[config.mk]
export PLATFORM = ihp-sg13g2
export DESIGN_NAME = cam_pattern_gen
export DESIGN_NICKNAME = d
export VERILOG_FILES = /design/src/rtl/cam_pattern_gen.sv
export SDC_FILE = /design/constraint.sdc
export NUM_CORES = 1
export LEC_CHECK = 0
export BUFFER_PORTS_ARGS = -buffer_cell sg13g2_buf_2
export CAP_MARGIN = 30
export CORE_ASPECT_RATIO = 0.9
export CORE_MARGIN = 22
export CORE_UTILIZATION = 55
export CTS_CLUSTER_SIZE = 7
export DETAILED_ROUTE_END_ITERATION = 12
export PLACE_DENSITY_LB_ADDON = 0.25
export SLEW_MARGIN = 10
export SYNTH_ARGS = -nofsm -noshare
export SYNTH_HDL_FRONTEND = slang
export SYNTH_SLANG_ARGS = --single-unit
[constraint.sdc]
create_clock -name clk -period 2 [get_ports clk]
set_input_delay 0.1 -clock clk [delete_from_list [all_inputs] [get_ports clk]]
set_output_delay 0.1 -clock clk [all_outputs]
set_load 0.05 [all_outputs]
[src/rtl/cam_pattern_gen.sv]
// rtl/cam_pattern_gen.sv - synthetic OV7670-style RGB565 camera bus source
// Inputs:  clk, rst (asynchronous, active-low), enable, pattern_sel[1:0]
// Outputs: pclk, href, vsync, data[7:0], busy, frame_done
module cam_pattern_gen #(
  parameter int H_ACTIVE    = 160,
  parameter int V_ACTIVE    = 120,
  parameter int H_BLANK     = 16,
  parameter int VSYNC_LINES = 3,
  parameter int VBP_LINES   = 17,
  parameter int VFP_LINES   = 10
) (
  input  logic       clk,
  input  logic       rst,
  input  logic       enable,
  input  logic [1:0] pattern_sel,
  output logic       pclk,
  output logic       href,
  output logic       vsync,
  output logic [7:0] data,
  output logic       busy,
  output logic       frame_done
);

  localparam int L      = 2 * H_ACTIVE + H_BLANK;
  localparam int SW     = $clog2(L);
  localparam int LW_RAW = $clog2(VSYNC_LINES + VBP_LINES + V_ACTIVE + VFP_LINES + 1);
  localparam int LW     = (LW_RAW < 4) ? 4 : LW_RAW;

  typedef enum logic [2:0] {S_IDLE, S_VSYNC, S_VBP, S_ACTIVE, S_VFP} state_t;

  state_t          state_q, state_d;
  logic [SW-1:0]   slot_q, slot_d;
  logic [LW-1:0]   line_q, line_d;
  logic [1:0]      pat_q, pat_d;
  logic            pclk_q, pclk_d;
  logic            href_q, href_d;
  logic            vsync_q, vsync_d;
  logic [7:0]      data_q, data_d;
  logic            busy_q, busy_d;
  logic            frame_done_q, frame_done_d;

  logic [7:0]      px_x;
  logic [7:0]      bar;
  logic [15:0]     pix;

  always_comb begin
    state_d      = state_q;
    slot_d       = slot_q;
    line_d       = line_q;
    pat_d        = pat_q;
    pclk_d       = 1'b0;
    frame_done_d = 1'b0;
    href_d       = href_q;
    vsync_d      = vsync_q;
    data_d       = data_q;
    busy_d       = busy_q;
    px_x         = '0;
    bar          = '0;
    pix          = '0;

    if (state_q == S_IDLE) begin
      if (enable) begin
        state_d = S_VSYNC;
        slot_d  = '0;
        line_d  = '0;
        pat_d   = pattern_sel;
      end
    end else begin
      pclk_d = ~pclk_q;
      // pclk high means this edge ends the current slot
      if (pclk_q) begin
        if (slot_q != SW'(L - 1)) begin
          slot_d = slot_q + SW'(1);
        end else begin
          slot_d = '0;
          line_d = line_q + LW'(1);
          case (state_q)
            S_VSYNC: if (line_q == LW'(VSYNC_LINES - 1)) begin
              state_d = S_VBP;
              line_d  = '0;
            end
            S_VBP: if (line_q == LW'(VBP_LINES - 1)) begin
              state_d = S_ACTIVE;
              line_d  = '0;
            end
            S_ACTIVE: if (line_q == LW'(V_ACTIVE - 1)) begin
              state_d = S_VFP;
              line_d  = '0;
            end
            S_VFP: if (line_q == LW'(VFP_LINES - 1)) begin
              line_d       = '0;
              frame_done_d = 1'b1;
              if (enable) begin
                state_d = S_VSYNC;
                pat_d   = pattern_sel;
              end else begin
                state_d = S_IDLE;
              end
            end
            default: state_d = S_IDLE;
          endcase
        end
      end
    end

    // Bus outputs describe the slot being entered and hold between slot boundaries
    if (state_q == S_IDLE || pclk_q) begin
      px_x = 8'(slot_d >> 1);
      bar  = px_x / 8'(H_ACTIVE / 8);
      case (pat_d)
        2'd0: begin
          case (bar)
            8'd0:    pix = 16'hFFFF;
            8'd1:    pix = 16'hFFE0;
            8'd2:    pix = 16'h07FF;
            8'd3:    pix = 16'h07E0;
            8'd4:    pix = 16'hF81F;
            8'd5:    pix = 16'hF800;
            8'd6:    pix = 16'h001F;
            default: pix = 16'h0000;
          endcase
        end
        2'd1:    pix = {px_x[7:3], px_x[7:2], px_x[7:3]};
        2'd2:    pix = (px_x[3] ^ line_d[3]) ? 16'hFFFF : 16'h0000;
        default: pix = 16'hFFFF;
      endcase
      busy_d  = (state_d != S_IDLE);
      vsync_d = (state_d == S_VSYNC);
      href_d  = (state_d == S_ACTIVE) && (slot_d < SW'(2 * H_ACTIVE));
      data_d  = href_d ? (slot_d[0] ? pix[7:0] : pix[15:8]) : 8'h00;
    end
  end

  always_ff @(posedge clk or negedge rst) begin
    if (!rst) begin
      state_q      <= S_IDLE;
      slot_q       <= '0;
      line_q       <= '0;
      pat_q        <= '0;
      pclk_q       <= 1'b0;
      href_q       <= 1'b0;
      vsync_q      <= 1'b0;
      data_q       <= 8'h00;
      busy_q       <= 1'b0;
      frame_done_q <= 1'b0;
    end else begin
      state_q      <= state_d;
      slot_q       <= slot_d;
      line_q       <= line_d;
      pat_q        <= pat_d;
      pclk_q       <= pclk_d;
      href_q       <= href_d;
      vsync_q      <= vsync_d;
      data_q       <= data_d;
      busy_q       <= busy_d;
      frame_done_q <= frame_done_d;
    end
  end

  assign pclk       = pclk_q;
  assign href       = href_q;
  assign vsync      = vsync_q;
  assign data       = data_q;
  assign busy       = busy_q;
  assign frame_done = frame_done_q;

endmodule
[ihp-sg13g2_excerpts/config.mk]
# Excerpt of ihp-sg13g2/config.mk
# A value set with ?= is a default, which the design's own settings replace.
export DONT_USE_CELLS += \
sg13g2_lgcp_1 \
sg13g2_sighold \
sg13g2_slgcp_1 \
sg13g2_dfrbp_2
export IO_PLACER_V ?= Metal2
export IO_PLACER_H ?= Metal3
export MIN_ROUTING_LAYER    ?= Metal2
export MAX_ROUTING_LAYER    ?= Metal5
[ihp-sg13g2_excerpts/tech.lef]
# Excerpt of ihp-sg13g2/lef/sg13g2_tech.lef
LAYER Metal1
  TYPE ROUTING ;
  DIRECTION HORIZONTAL ;
  PITCH 0.42 ;
  WIDTH 0.16 ;
END Metal1
LAYER Metal2
  TYPE ROUTING ;
  DIRECTION VERTICAL ;
  PITCH 0.48 ;
  WIDTH 0.20 ;
END Metal2
LAYER Metal3
  TYPE ROUTING ;
  DIRECTION HORIZONTAL ;
  PITCH 0.42 ;
  WIDTH 0.20 ;
END Metal3
LAYER Metal4
  TYPE ROUTING ;
  DIRECTION VERTICAL ;
  PITCH 0.48 ;
  WIDTH 0.20 ;
END Metal4
LAYER Metal5
  TYPE ROUTING ;
  DIRECTION HORIZONTAL ;
  PITCH 0.42 ;
  WIDTH 0.20 ;
END Metal5
# Excerpt of ihp-sg13g2/lef/sg13g2_stdcell.lef
SITE CoreSite
  CLASS CORE ;
  SIZE 0.48 BY 3.78 ;
END CoreSite
[ihp-sg13g2_excerpts/setRC.tcl]
# Excerpt of ihp-sg13g2/setRC.tcl
# Resistance in kohm and capacitance in pF, per um of wire. Final timing uses extracted values instead.
set_layer_rc -layer Metal2 -resistance 2.53519E-03 -capacitance 1.69121E-04
set_layer_rc -layer Metal3 -resistance 1.54329E-03 -capacitance 1.82832E-04
set_layer_rc -layer Metal4 -resistance 6.31424E-04 -capacitance 1.66454E-04
set_layer_rc -layer Metal5 -resistance 6.84051E-04 -capacitance 8.57431E-05
set_wire_rc -signal -resistance 2.07259E-03 -capacitance 1.73072E-04
set_wire_rc -clock -resistance 2.48603E-03 -capacitance 1.44812E-04
[ihp-sg13g2_excerpts/cells.lib]
/* An excerpt, not the whole library; the values are those that the flow read. It holds, for a
   selection of cell families, the type with the most instances after synthesis (run 1). Some cells
   of the worst setup path after layout (run 1) are included. Delay tables are given for some arcs
   of that path, cut to the rows and columns near its slews and loads. Of an arc's conditions, only
   those that set its delay on the path are kept. Other cells, attributes and tables are omitted. */
/* ihp-sg13g2/lib/sg13g2_stdcell_typ_1p20V_25C.lib */
library (sg13g2_stdcell_typ_1p20V_25C) {
  delay_model : table_lookup;
  capacitive_load_unit (1,pf);
  leakage_power_unit : "1pW";
  time_unit : "1ns";
  voltage_unit : "1V";
  input_threshold_pct_fall : 50;
  input_threshold_pct_rise : 50;
  nom_temperature : 25;
  nom_voltage : 1.2;
  output_threshold_pct_fall : 50;
  output_threshold_pct_rise : 50;
  slew_lower_threshold_pct_fall : 20;
  slew_lower_threshold_pct_rise : 20;
  slew_upper_threshold_pct_fall : 80;
  slew_upper_threshold_pct_rise : 80;
  operating_conditions (sg13g2_stdcell_typ_1p20V_25C) {
    process : 1;
    temperature : 25;
    voltage : 1.2;
  }
  lu_table_template (TIMING_DELAY_7x7ds1) {
    variable_1 : input_net_transition;
    variable_2 : total_output_net_capacitance;
  }
  cell (sg13g2_a21oi_1) {
    area : 9.072;
    cell_leakage_power : 114.477;
    pin (Y) {
      direction : "output";
      function : "!((A1*A2)+B1)";
      max_capacitance : 0.3;
    }
    pin (A1) {
      direction : "input";
      capacitance : 0.00301392;
    }
    pin (A2) {
      direction : "input";
      capacitance : 0.00304949;
    }
    pin (B1) {
      direction : "input";
      capacitance : 0.00287829;
    }
  }
  cell (sg13g2_a221oi_1) {
    area : 14.5152;
    pin (Y) {
      direction : "output";
      function : "!((A1*A2)+(B1*B2)+C1)";
      max_capacitance : 0.3;
      timing () {
        related_pin : "B2";
        timing_sense : negative_unate;
        timing_type : combinational;
        when : "(A1 * !A2 * B1 * !C1)";
        cell_rise (TIMING_DELAY_7x7ds1) {
          index_1 ("0.0186, 0.0966, 0.174");
          index_2 ("0.001, 0.0234");
          values ( \
            "0.107336, 0.3069", \
            "0.136267, 0.33759", \
            "0.157489, 0.364341" \
          );
        }
      }
      timing () {
        related_pin : "C1";
        timing_sense : negative_unate;
        timing_type : combinational;
        when : "(!A1 * !A2 * B1 * !B2)";
        cell_fall (TIMING_DELAY_7x7ds1) {
          index_1 ("0.0186, 0.0966");
          index_2 ("0.001, 0.0234, 0.039");
          values ( \
            "0.0251661, 0.0766591, 0.111326", \
            "0.0502462, 0.123242, 0.160686" \
          );
        }
      }
    }
    pin (A1) {
      direction : "input";
      capacitance : 0.00296655;
    }
    pin (A2) {
      direction : "input";
      capacitance : 0.00300247;
    }
    pin (B1) {
      direction : "input";
      capacitance : 0.00292453;
    }
    pin (B2) {
      direction : "input";
      capacitance : 0.00302059;
    }
    pin (C1) {
      direction : "input";
      capacitance : 0.0028559;
    }
  }
  cell (sg13g2_and4_2) {
    area : 16.3296;
    pin (X) {
      direction : "output";
      function : "(A*B*C*D)";
      max_capacitance : 0.6;
      timing () {
        related_pin : "C";
        timing_sense : positive_unate;
        timing_type : combinational;
        cell_rise (TIMING_DELAY_7x7ds1) {
          index_1 ("0.0186, 0.0966");
          index_2 ("0.001, 0.0468, 0.078");
          values ( \
            "0.164102, 0.26281, 0.310518", \
            "0.193103, 0.292539, 0.340481" \
          );
        }
      }
    }
    pin (A) {
      direction : "input";
      capacitance : 0.00237367;
    }
    pin (B) {
      direction : "input";
      capacitance : 0.00249258;
    }
    pin (C) {
      direction : "input";
      capacitance : 0.00249039;
    }
    pin (D) {
      direction : "input";
      capacitance : 0.0024971;
    }
  }
  cell (sg13g2_buf_2) {
    area : 9.072;
    pin (X) {
      direction : "output";
      function : "A";
      max_capacitance : 0.6;
      timing () {
        related_pin : "A";
        timing_sense : positive_unate;
        timing_type : combinational;
        cell_rise (TIMING_DELAY_7x7ds1) {
          index_1 ("0.0186, 0.0966, 0.174, 0.3294");
          index_2 ("0.001, 0.0468, 0.078");
          values ( \
            "0.0560683, 0.126202, 0.169967", \
            "0.0935084, 0.164723, 0.20844", \
            "0.117733, 0.190429, 0.234213", \
            "0.152792, 0.229717, 0.272788" \
          );
        }
      }
    }
    pin (A) {
      direction : "input";
      capacitance : 0.00261926;
    }
  }
  cell (sg13g2_dfrbpq_1) {
    area : 48.9888;
    cell_leakage_power : 510.516;
    pin (Q) {
      direction : "output";
      function : "IQ";
      max_capacitance : 0.3;
      timing () {
        related_pin : "CLK";
        timing_sense : non_unate;
        timing_type : rising_edge;
        cell_rise (TIMING_DELAY_7x7ds1) {
          index_1 ("0.0186, 0.0966");
          index_2 ("0.001, 0.0234");
          values ( \
            "0.156312, 0.221556", \
            "0.193883, 0.259702" \
          );
        }
      }
    }
    pin (CLK) {
      direction : "input";
      capacitance : 0.00276968;
    }
    pin (D) {
      direction : "input";
      capacitance : 0.00141962;
    }
    pin (RESET_B) {
      direction : "input";
      capacitance : 0.00508666;
    }
    ff (IQ,IQN) {
      clear : "RESET_B'";
      clocked_on : "CLK";
      next_state : "D";
    }
  }
  cell (sg13g2_nand2_1) {
    area : 7.2576;
    cell_leakage_power : 81.2456;
    pin (Y) {
      direction : "output";
      function : "!(A*B)";
      max_capacitance : 0.3;
    }
    pin (A) {
      direction : "input";
      capacitance : 0.00288593;
    }
    pin (B) {
      direction : "input";
      capacitance : 0.00297812;
    }
  }
  cell (sg13g2_nand2b_1) {
    area : 9.072;
    pin (Y) {
      direction : "output";
      function : "!(!A_N*B)";
      max_capacitance : 0.3;
      timing () {
        related_pin : "A_N";
        timing_sense : positive_unate;
        timing_type : combinational;
        cell_rise (TIMING_DELAY_7x7ds1) {
          index_1 ("0.0186, 0.0966");
          index_2 ("0.001, 0.0234");
          values ( \
            "0.0520899, 0.117563", \
            "0.0854411, 0.151485" \
          );
        }
      }
    }
    pin (A_N) {
      direction : "input";
      capacitance : 0.00224218;
    }
    pin (B) {
      direction : "input";
      capacitance : 0.00302537;
    }
  }
  cell (sg13g2_o21ai_1) {
    area : 9.072;
    cell_leakage_power : 126.64;
    pin (Y) {
      direction : "output";
      function : "!((A1+A2)*B1)";
      max_capacitance : 0.3;
      timing () {
        related_pin : "A2";
        timing_sense : negative_unate;
        timing_type : combinational;
        cell_rise (TIMING_DELAY_7x7ds1) {
          index_1 ("0.0186, 0.0966");
          index_2 ("0.001, 0.0234");
          values ( \
            "0.0584838, 0.216364", \
            "0.0878974, 0.251992" \
          );
        }
      }
    }
    pin (A1) {
      direction : "input";
      capacitance : 0.00337155;
    }
    pin (A2) {
      direction : "input";
      capacitance : 0.0033406;
    }
    pin (B1) {
      direction : "input";
      capacitance : 0.00320963;
    }
  }
}
# The excerpt's cells in the synthesized netlist (run 1)
[synth_cell_usage] cell="o21ai_1" count=37 total_area_um2=335.7
[synth_cell_usage] cell="nand2_1" count=36 total_area_um2=261.3
[synth_cell_usage] cell="dfrbpq_1" count=35 total_area_um2=1714.6
[synth_cell_usage] cell="a21oi_1" count=25 total_area_um2=226.8
[synth_cell_usage] cell="a221oi_1" count=9 total_area_um2=130.6
[synth_cell_usage] cell="nand2b_1" count=8 total_area_um2=72.6
[synth_cell_usage] cell="buf_2" count=6 total_area_um2=54.4
[synth_cell_usage] cell="types not in the excerpt (26)" count=161 total_area_um2=1562.0
[synth_cell_usage] cell="all cells" count=317 total_area_um2=4358.0

# Cell delays on the worst setup path of the routed design (run 1)
# Extracted parasitics: loads include the wires, and delays are computed at the effective capacitance, not at the whole load.
[layout_launch] kind="register to register" launch_clock_arrival_ns=0.2223
[layout_arcs] cell="dfrbpq_1" arc="CLK to Q" edge_in_out="rise to rise" wire_delay_in_ns=0.0000 input_slew_ns=0.0399 output_load_pF=0.0183 arc_delay_ns=0.2171 t_out_ns=0.4395
[layout_arcs] cell="and4_2" arc="C to X" edge_in_out="rise to rise" wire_delay_in_ns=0.0000 input_slew_ns=0.0821 output_load_pF=0.0208 arc_delay_ns=0.2305 t_out_ns=0.6700
[layout_arcs] cell="buf_2" arc="A to X" edge_in_out="rise to rise" wire_delay_in_ns=0.0002 input_slew_ns=0.0749 output_load_pF=0.0153 arc_delay_ns=0.1052 t_out_ns=0.7754
[layout_arcs] cell="nand2_1" arc="A to Y" edge_in_out="rise to fall" wire_delay_in_ns=0.0001 input_slew_ns=0.0432 output_load_pF=0.0097 arc_delay_ns=0.0762 t_out_ns=0.8518
[layout_arcs] cell="a221oi_1" arc="B2 to Y" edge_in_out="fall to rise" wire_delay_in_ns=0.0001 input_slew_ns=0.0696 output_load_pF=0.0147 arc_delay_ns=0.2491 t_out_ns=1.1010
[layout_arcs] cell="buf_2" arc="A to X" edge_in_out="rise to rise" wire_delay_in_ns=0.0002 input_slew_ns=0.2427 output_load_pF=0.0264 arc_delay_ns=0.1744 t_out_ns=1.2756
[layout_arcs] cell="nand2b_1" arc="A_N to Y" edge_in_out="rise to rise" wire_delay_in_ns=0.0002 input_slew_ns=0.0690 output_load_pF=0.0191 arc_delay_ns=0.1268 t_out_ns=1.4026
[layout_arcs] cell="nand4_1" arc="C to Y" edge_in_out="rise to fall" wire_delay_in_ns=0.0001 input_slew_ns=0.1008 output_load_pF=0.0058 arc_delay_ns=0.1448 t_out_ns=1.5475
[layout_arcs] cell="a21oi_1" arc="A1 to Y" edge_in_out="fall to rise" wire_delay_in_ns=0.0000 input_slew_ns=0.1038 output_load_pF=0.0052 arc_delay_ns=0.1002 t_out_ns=1.6477
[layout_arcs] cell="a221oi_1" arc="C1 to Y" edge_in_out="rise to fall" wire_delay_in_ns=0.0000 input_slew_ns=0.0752 output_load_pF=0.0125 arc_delay_ns=0.0778 t_out_ns=1.7255
[layout_arcs] cell="buf_2" arc="A to X" edge_in_out="fall to fall" wire_delay_in_ns=0.0002 input_slew_ns=0.1197 output_load_pF=0.0213 arc_delay_ns=0.1324 t_out_ns=1.8582
[layout_arcs] cell="o21ai_1" arc="A2 to Y" edge_in_out="fall to rise" wire_delay_in_ns=0.0003 input_slew_ns=0.0468 output_load_pF=0.0058 arc_delay_ns=0.1038 t_out_ns=1.9622
[layout_arcs] cell="nand3_1" arc="B to Y" edge_in_out="rise to fall" wire_delay_in_ns=0.0001 input_slew_ns=0.0943 output_load_pF=0.0020 arc_delay_ns=0.0849 t_out_ns=2.0472
[layout_capture] t_arrival_ns=2.0472 t_required_ns=2.1036 setup_slack_ns=0.0564

==> impl_metrics.yaml, run 1 <==
placement:
  dp_cells: 355
  place_area_mm2: 0.00461
  portBuffers: 17
  gp_congestion: 0.494
  dpl.hpwl_um: 6560
  place_worst_setup_slack_ns: -0.0509
yosys:
  yosys_warnings: 1
  syn_area_mm2: 0.00436
  ys.flop_type: "dfrbpq_1"
  avgSynthCellArea_um2: 13.7
  ys_top_cells_by_count: "o21ai_1, nand2_1, dfrbpq_1"
  synth_area_leader_cell: "dfrbpq_1"
  synth_top_area_frac: 0.393
  netlist_instances: 317
  ys_seq_area_frac: 0.393
  synth_cell_types: 33
  synth_nets: 322
  synth_most_common_cell: "o21ai_1"
  ys_ff_latch: 35
  synth.area.top_cells: "dfrbpq_1, o21ai_1, nand2_1"
sta:
  tightest_slew_ns: 0.306
  fin_crit_ns: 1.94
  hold_ws_ns: 0.102
  slew_viol_final: 0
  skew_ns: 0.00563
  max_freq_mhz: 515
  setup_violations: 0
  drv_fanout: 0
  fin_crit_sh: 0.972
  setup_tns_ns: 0
  finalWorstSetupSlack_ns: 0.0564
  max_slew_margin: 0.878
  hold_violations: 0
worst_setup_path:
  cp_common_cell: "buf_2"
  max_stage_delay_ns: 0.25
  cp_slowest_cell: "a221oi_1"
  required_ns: 2.10
  crit_type: "reg2reg"
  cpLargestDelayFamily: "simple AND/OR/NAND/NOR gates"
  cp_max_fo: 6
  cp_data_arrival_time_ns: 2.05
  path_buf_inv: 3
  crit_path_start_kind: "flop"
  crit_path_end_kind: "flop"
  worstPathCellList: "and4_2 -> buf_2 -> nand2_1 -> a221oi_1 -> buf_2 -> nand2b_1 -> nand4_1 -> a21oi_1 -> a221oi_1 -> buf_2 -> o21ai_1 -> nand3_1"
layout:
  drive_gt1_frac: 0.135
  final_cells: 392
  n_fill_cell: 425
  nNetsFinal: 394
  diodes: 0
  fin_util: 0.644
  area_growth_pct: 14.9
  stdcell_area_mm2: 0.00501
power:
  ir_drop_mv: 5.48
  power_density_mw_per_mm2: 439
  power_mw: 2.20
  leakagePower_nw: 193
floorplan:
  dieArea_mm2: 0.0177
  start_util: 0.560
  num_tap_cells: 0
  die_w_um: 138
  coreArea_mm2: 0.00778
  io_pins: 18
  rows: 22
  die_h_um: 128
route:
  detail_route.wl_per_cell_um: 22.9
  drt_iter0_markers: 141
  drc: 0
  drt_wl_total_um: 8960
  ant_nets: 0
  routed_via_density: 6.51
  wl_metal4_um: 306
  vias: 2552
  wl_metal2_um: 4580
  wl_metal3_um: 4080
  drtPass1Iterations: 4
clock_network:
  root_buffer: "buf_4"
  cts.sinks: 35
  clk_latency_ns: 0.23
  clkTransAtPathRegs_ns: 0.04
  cts_buffers: 9
  htree_levels: 3
  cts.path.max_buffers: 2
  cts_tree: "done"
  cts_hold_buf: 0
global_route:
  grt_overflow_total: 0
  grt_pass1_vias: 2439
  antenna_found_initial: 0
  grt_first_pass_wirelength_um: 14300
  grt_util_all_layers: 0.0712
  grt_start_max_net_pins: 9
outcome:
  status: "finished clean"
hold_path:
  min-delay-path-class: "in2async"
job:
  cap_viol_max_count: 0
==> area by class of cell <==
cell class | count | area, um^2 | share of cell area
inverter | 22 | 125 | 0.0250
clock buffer | 9 | 131 | 0.0261
multi-input combinational | 244 | 2400 | 0.478
sequential | 35 | 1720 | 0.343
timing repair buffer | 77 | 615 | 0.123
clock inverter | 5 | 27.2 | 0.00543
==> worst register-to-register path: stages, from the launching register on <==
cell      delay (ns)
dfrbpq_1        0.22
and4_2          0.23
buf_2           0.11
nand2_1         0.08
a221oi_1        0.25
buf_2           0.17
nand2b_1        0.13
nand4_1         0.14
a21oi_1         0.10
a221oi_1        0.08
buf_2           0.13
o21ai_1         0.10
nand3_1         0.08
==> where the power goes <==
part | switching (mW) | internal, mW | total [mW]
registers | 0.0942 | 1.10 | 1.19
logic | 0.394 | 0.266 | 0.660
clock network | 0.170 | 0.172 | 0.342
total | 0.658 | 1.54 | 2.20
==> worst paths after layout <==
| kind | start | end | slack [ns] | cells after the start |
|---|---|---|---|---|
| setup / recovery | slot_q[2] | data[2] | 0.06 | 12 |
| hold / removal | rst | slot_q[4] | 0.10 | 1 |
| hold reg to reg | vsync | vsync | 0.28 | 2 |
| max in group asynchronous | rst | busy | 1.37 | 3 |
| setup reg to reg | slot_q[2] | data[2] | 0.06 | 12 |
| min in group clk | pattern_sel[0] | pat_q[0] | 0.13 | 2 |
==> cells by family after synthesis <==
group / synth area share
AO/OA/AOI/OAI: 0.192
XOR/XNOR: 0.0167
buffers and inverters: 0.0679
flip-flops: 0.393
multiplexers: 0.0125
AND/OR/NAND/NOR: 0.318
==> metal layers <==
| layer | vias up | share of wire | track usage |
|---|---|---|---|
| Metal4 | 0 | 0.034 | 0 |
| Metal3 | 75 | 0.45 | 0.114 |
| Metal5 | - | 0 | 0 |
| Metal2 | 1182 | 0.51 | 0.180 |
| Metal1 | 1295 | - | - |
==> cells in the final DEF, fill, tap and decap left out, types with 2 or more instances in the layout <==
cell type  instances
inv_2              3
buf_4             11
and3_1             5
inv_1             24
a22oi_1            5
and2_1            12
nor2b_1            8
nand3b_1           4
buf_2             23
nand4_1            6
o21ai_1           37
dfrbpq_1          34
a21o_1             6
buf_1             52
a21oi_1           23
and4_1             3
xnor2_1            2
xor2_1             3
a221oi_1           9
a21oi_2            2
mux2_1             2
nand2_2            3
or2_1              2
nor2_1            25
nor3_1             8
nand3_1           20
nor4_1             6
nor4_2             2
nand2b_1           8
nand2_1           34
==> flip-flops by register name, summed over array words and instances, names as in the netlist <==
signal and count:
slot_q 9, href 1, state_q 3, frame_done 1, vsync 1, line_q 8
data 8, pclk 1, pat_q 2, busy 1
==> repair_timing <==
action,in CTS,in global routing
setup buffers,5,18
gates resized for setup,1,17
pin swaps,2,8
setup endpoints to repair,8,8
(Power assumes the default switching activity.)
==> run 2: changes to the inputs <==
--- a/config.mk
+++ b/config.mk
@@ -7,7 +7,7 @@
 export LEC_CHECK = 0
 export BUFFER_PORTS_ARGS = -buffer_cell sg13g2_buf_2
 export CAP_MARGIN = 30
-export CORE_ASPECT_RATIO = 0.9
+export CORE_ASPECT_RATIO = 1.25
 export CORE_MARGIN = 22
 export CORE_UTILIZATION = 55
 export CTS_CLUSTER_SIZE = 7
==> run 2 against run 1 <==
Against the previous run:
- final area down 2.5%
- die area grew 0.22%
- largest power group unchanged
- via count shrank 1.2%
- clock skew is 0.0013 ns higher
- largest cell class unchanged
- routed wire length decreased by 4.1%
==> impl_metrics.yaml, run 2 (same netlist as run 1, synthesis figures left out) <==
power:
  leakagePower_nw: 205
  internal_power_mw: 1.52
  ir_drop_mv: 3.93
  switching_share: 0.295
  pwr-share-seq: 0.554
  switching_power_uw: 634
  power.share.clock: 0.160
  power_density_mw_per_mm2: 440
  p_comb_frac: 0.286
layout:
  drive_gt1_frac: 0.110
  area_growth_pct: 12.1
  top_register: "slot_q"
  mostFrequentLayoutCells: "buf_1, o21ai_1, nand2_1"
  diodes: 0
  stdcell_area_mm2: 0.00489
  largest_reg_flops: 9
  final_common_cell: "buf_1"
  nNetsFinal: 383
  final_cells: 381
floorplan:
  dieArea_mm2: 0.0177
  start_util: 0.560
  die_w_um: 124
  num_tap_cells: 0
  coreArea_mm2: 0.00778
  die_h_um: 144
  rows: 26
  io_pins: 18
clock_network:
  clk_latency_ns: 0.23
  clkTransAtPathRegs_ns: 0.04
  root_buffer: "buf_4"
  cts.path.max_buffers: 2
  cts_tree: "done"
  htree_levels: 3
  cts.sinks: 35
  cts_buffers: 9
worst_setup_path:
  cp_max_fo: 8
  crit_path_end_kind: "flop"
  regToRegSetupSlack_ns: 0.17
  crit_path_start_kind: "flop"
  crit_type: "reg2reg"
  required_ns: 2.10
  cp_data_arrival_time_ns: 1.93
sta:
  max_freq_mhz: 547
  setup_tns_ns: 0
  tightest_slew_ns: 0.312
  setup_violations: 0
  rsz0062_at_grt: "no"
  drv_fanout: 0
  max_slew_margin: 0.876
  fin_crit_sh: 0.914
  skew_ns: 0.00697
  hold_violations: 0
  fin_crit_ns: 1.83
  finalWorstSetupSlack_ns: 0.172
  slew_viol_final: 0
placement:
  portBuffers: 17
  gp_congestion: 0.482
  place_worst_setup_slack_ns: 0.0874
  dpl.hpwl_um: 6730
  place_area_mm2: 0.00466
  dp_cells: 362
route:
  detail_route.wl_per_cell_um: 22.6
  wl_metal4_um: 722
  drt_iter0_markers: 257
  vias: 2521
  drtPass1Iterations: 4
  drt_wl_total_um: 8600
  ant_nets: 0
  wl_metal2_um: 4710
  drc: 0
  routed_via_density: 6.62
  wl_metal3_um: 3150
global_route:
  grt_util_all_layers: 0.0690
  grt_start_max_net_pins: 9
  grt_overflow_total: 0
  grt_pass1_vias: 2253
  grt_first_pass_wirelength_um: 13600
  antenna_found_initial: 0
outcome:
  status: "finished clean"
job:
  cap_viol_max_count: 0
hold_path:
  min-delay-path-class: "in2async"
## run 2: timing repair
item,CTS,global route
hold buffers,0,0
setup endpoints to repair,0,8
setup buffers,0,5
resized for setup,0,9
## run 2: worst max-delay path, cell delays in order, from the launching register on
cell	delay [ns]
dfrbpq_1	0.23
and4_1	0.20
buf_2	0.13
nand3_1	0.13
and2_1	0.11
a21o_2	0.19
buf_1	0.11
nor2b_1	0.07
o21ai_1	0.07
a221oi_1	0.17
buf_2	0.15
o21ai_1	0.07
o21ai_1	0.08
## run 2: cell type report
| type | instances | area, um^2 |
|---|---|---|
| clock buffer | 9 | 131 |
| clock inverter | 5 | 27.2 |
| fill | 415 | 2900 |
| inverter | 22 | 123 |
| multi-input combinational | 244 | 2370 |
| sequential | 35 | 1710 |
| timing repair buffer | 66 | 521 |
## run 2: routing by layer
layer	vias up	share of wire	GRT usage
Metal5	-	0.0010	0
Metal4	2	0.084	0.00416
Metal1	1272	-	-
Metal3	143	0.37	0.0845
Metal2	1104	0.55	0.207
## run 2: path summary, 6_finish.rpt
| path | startpoint | endpoint | cells past startpoint |
|---|---|---|---|
| max in group asynchronous | rst | line_q[5] | 3 |
| min reg2reg | vsync | vsync | 2 |
| max | slot_q[1] | data[4] | 12 |
| max reg2reg | slot_q[1] | data[4] | 12 |
| min in group clk | pattern_sel[0] | pat_q[0] | 2 |
| min | rst | data[3] | 1 |
## run 2: power groups by stage
stage          Sequential (mW)  Combinational (mW)  Clock [mW]
5_1_grt                   1.21               0.672       0.389
2_1_floorplan             1.18               0.433           0
4_1_cts                   1.19               0.582       0.355
3_3_place_gp              1.20               0.568           0
3_5_place_dp              1.20               0.578           0
6_report                  1.19               0.615       0.344
## run 2: metrics by stage
step	hold WS (ns)	util	power, mW
2_1_floorplan	0.197	-	1.61
3_3_place_gp	0.282	0.599	1.77
4_1_cts	0.0704	0.619	2.13
5_1_grt	0.0574	0.628	2.27
6_report	0.0760	0.628	2.15
3_5_place_dp	0.283	0.599	1.78
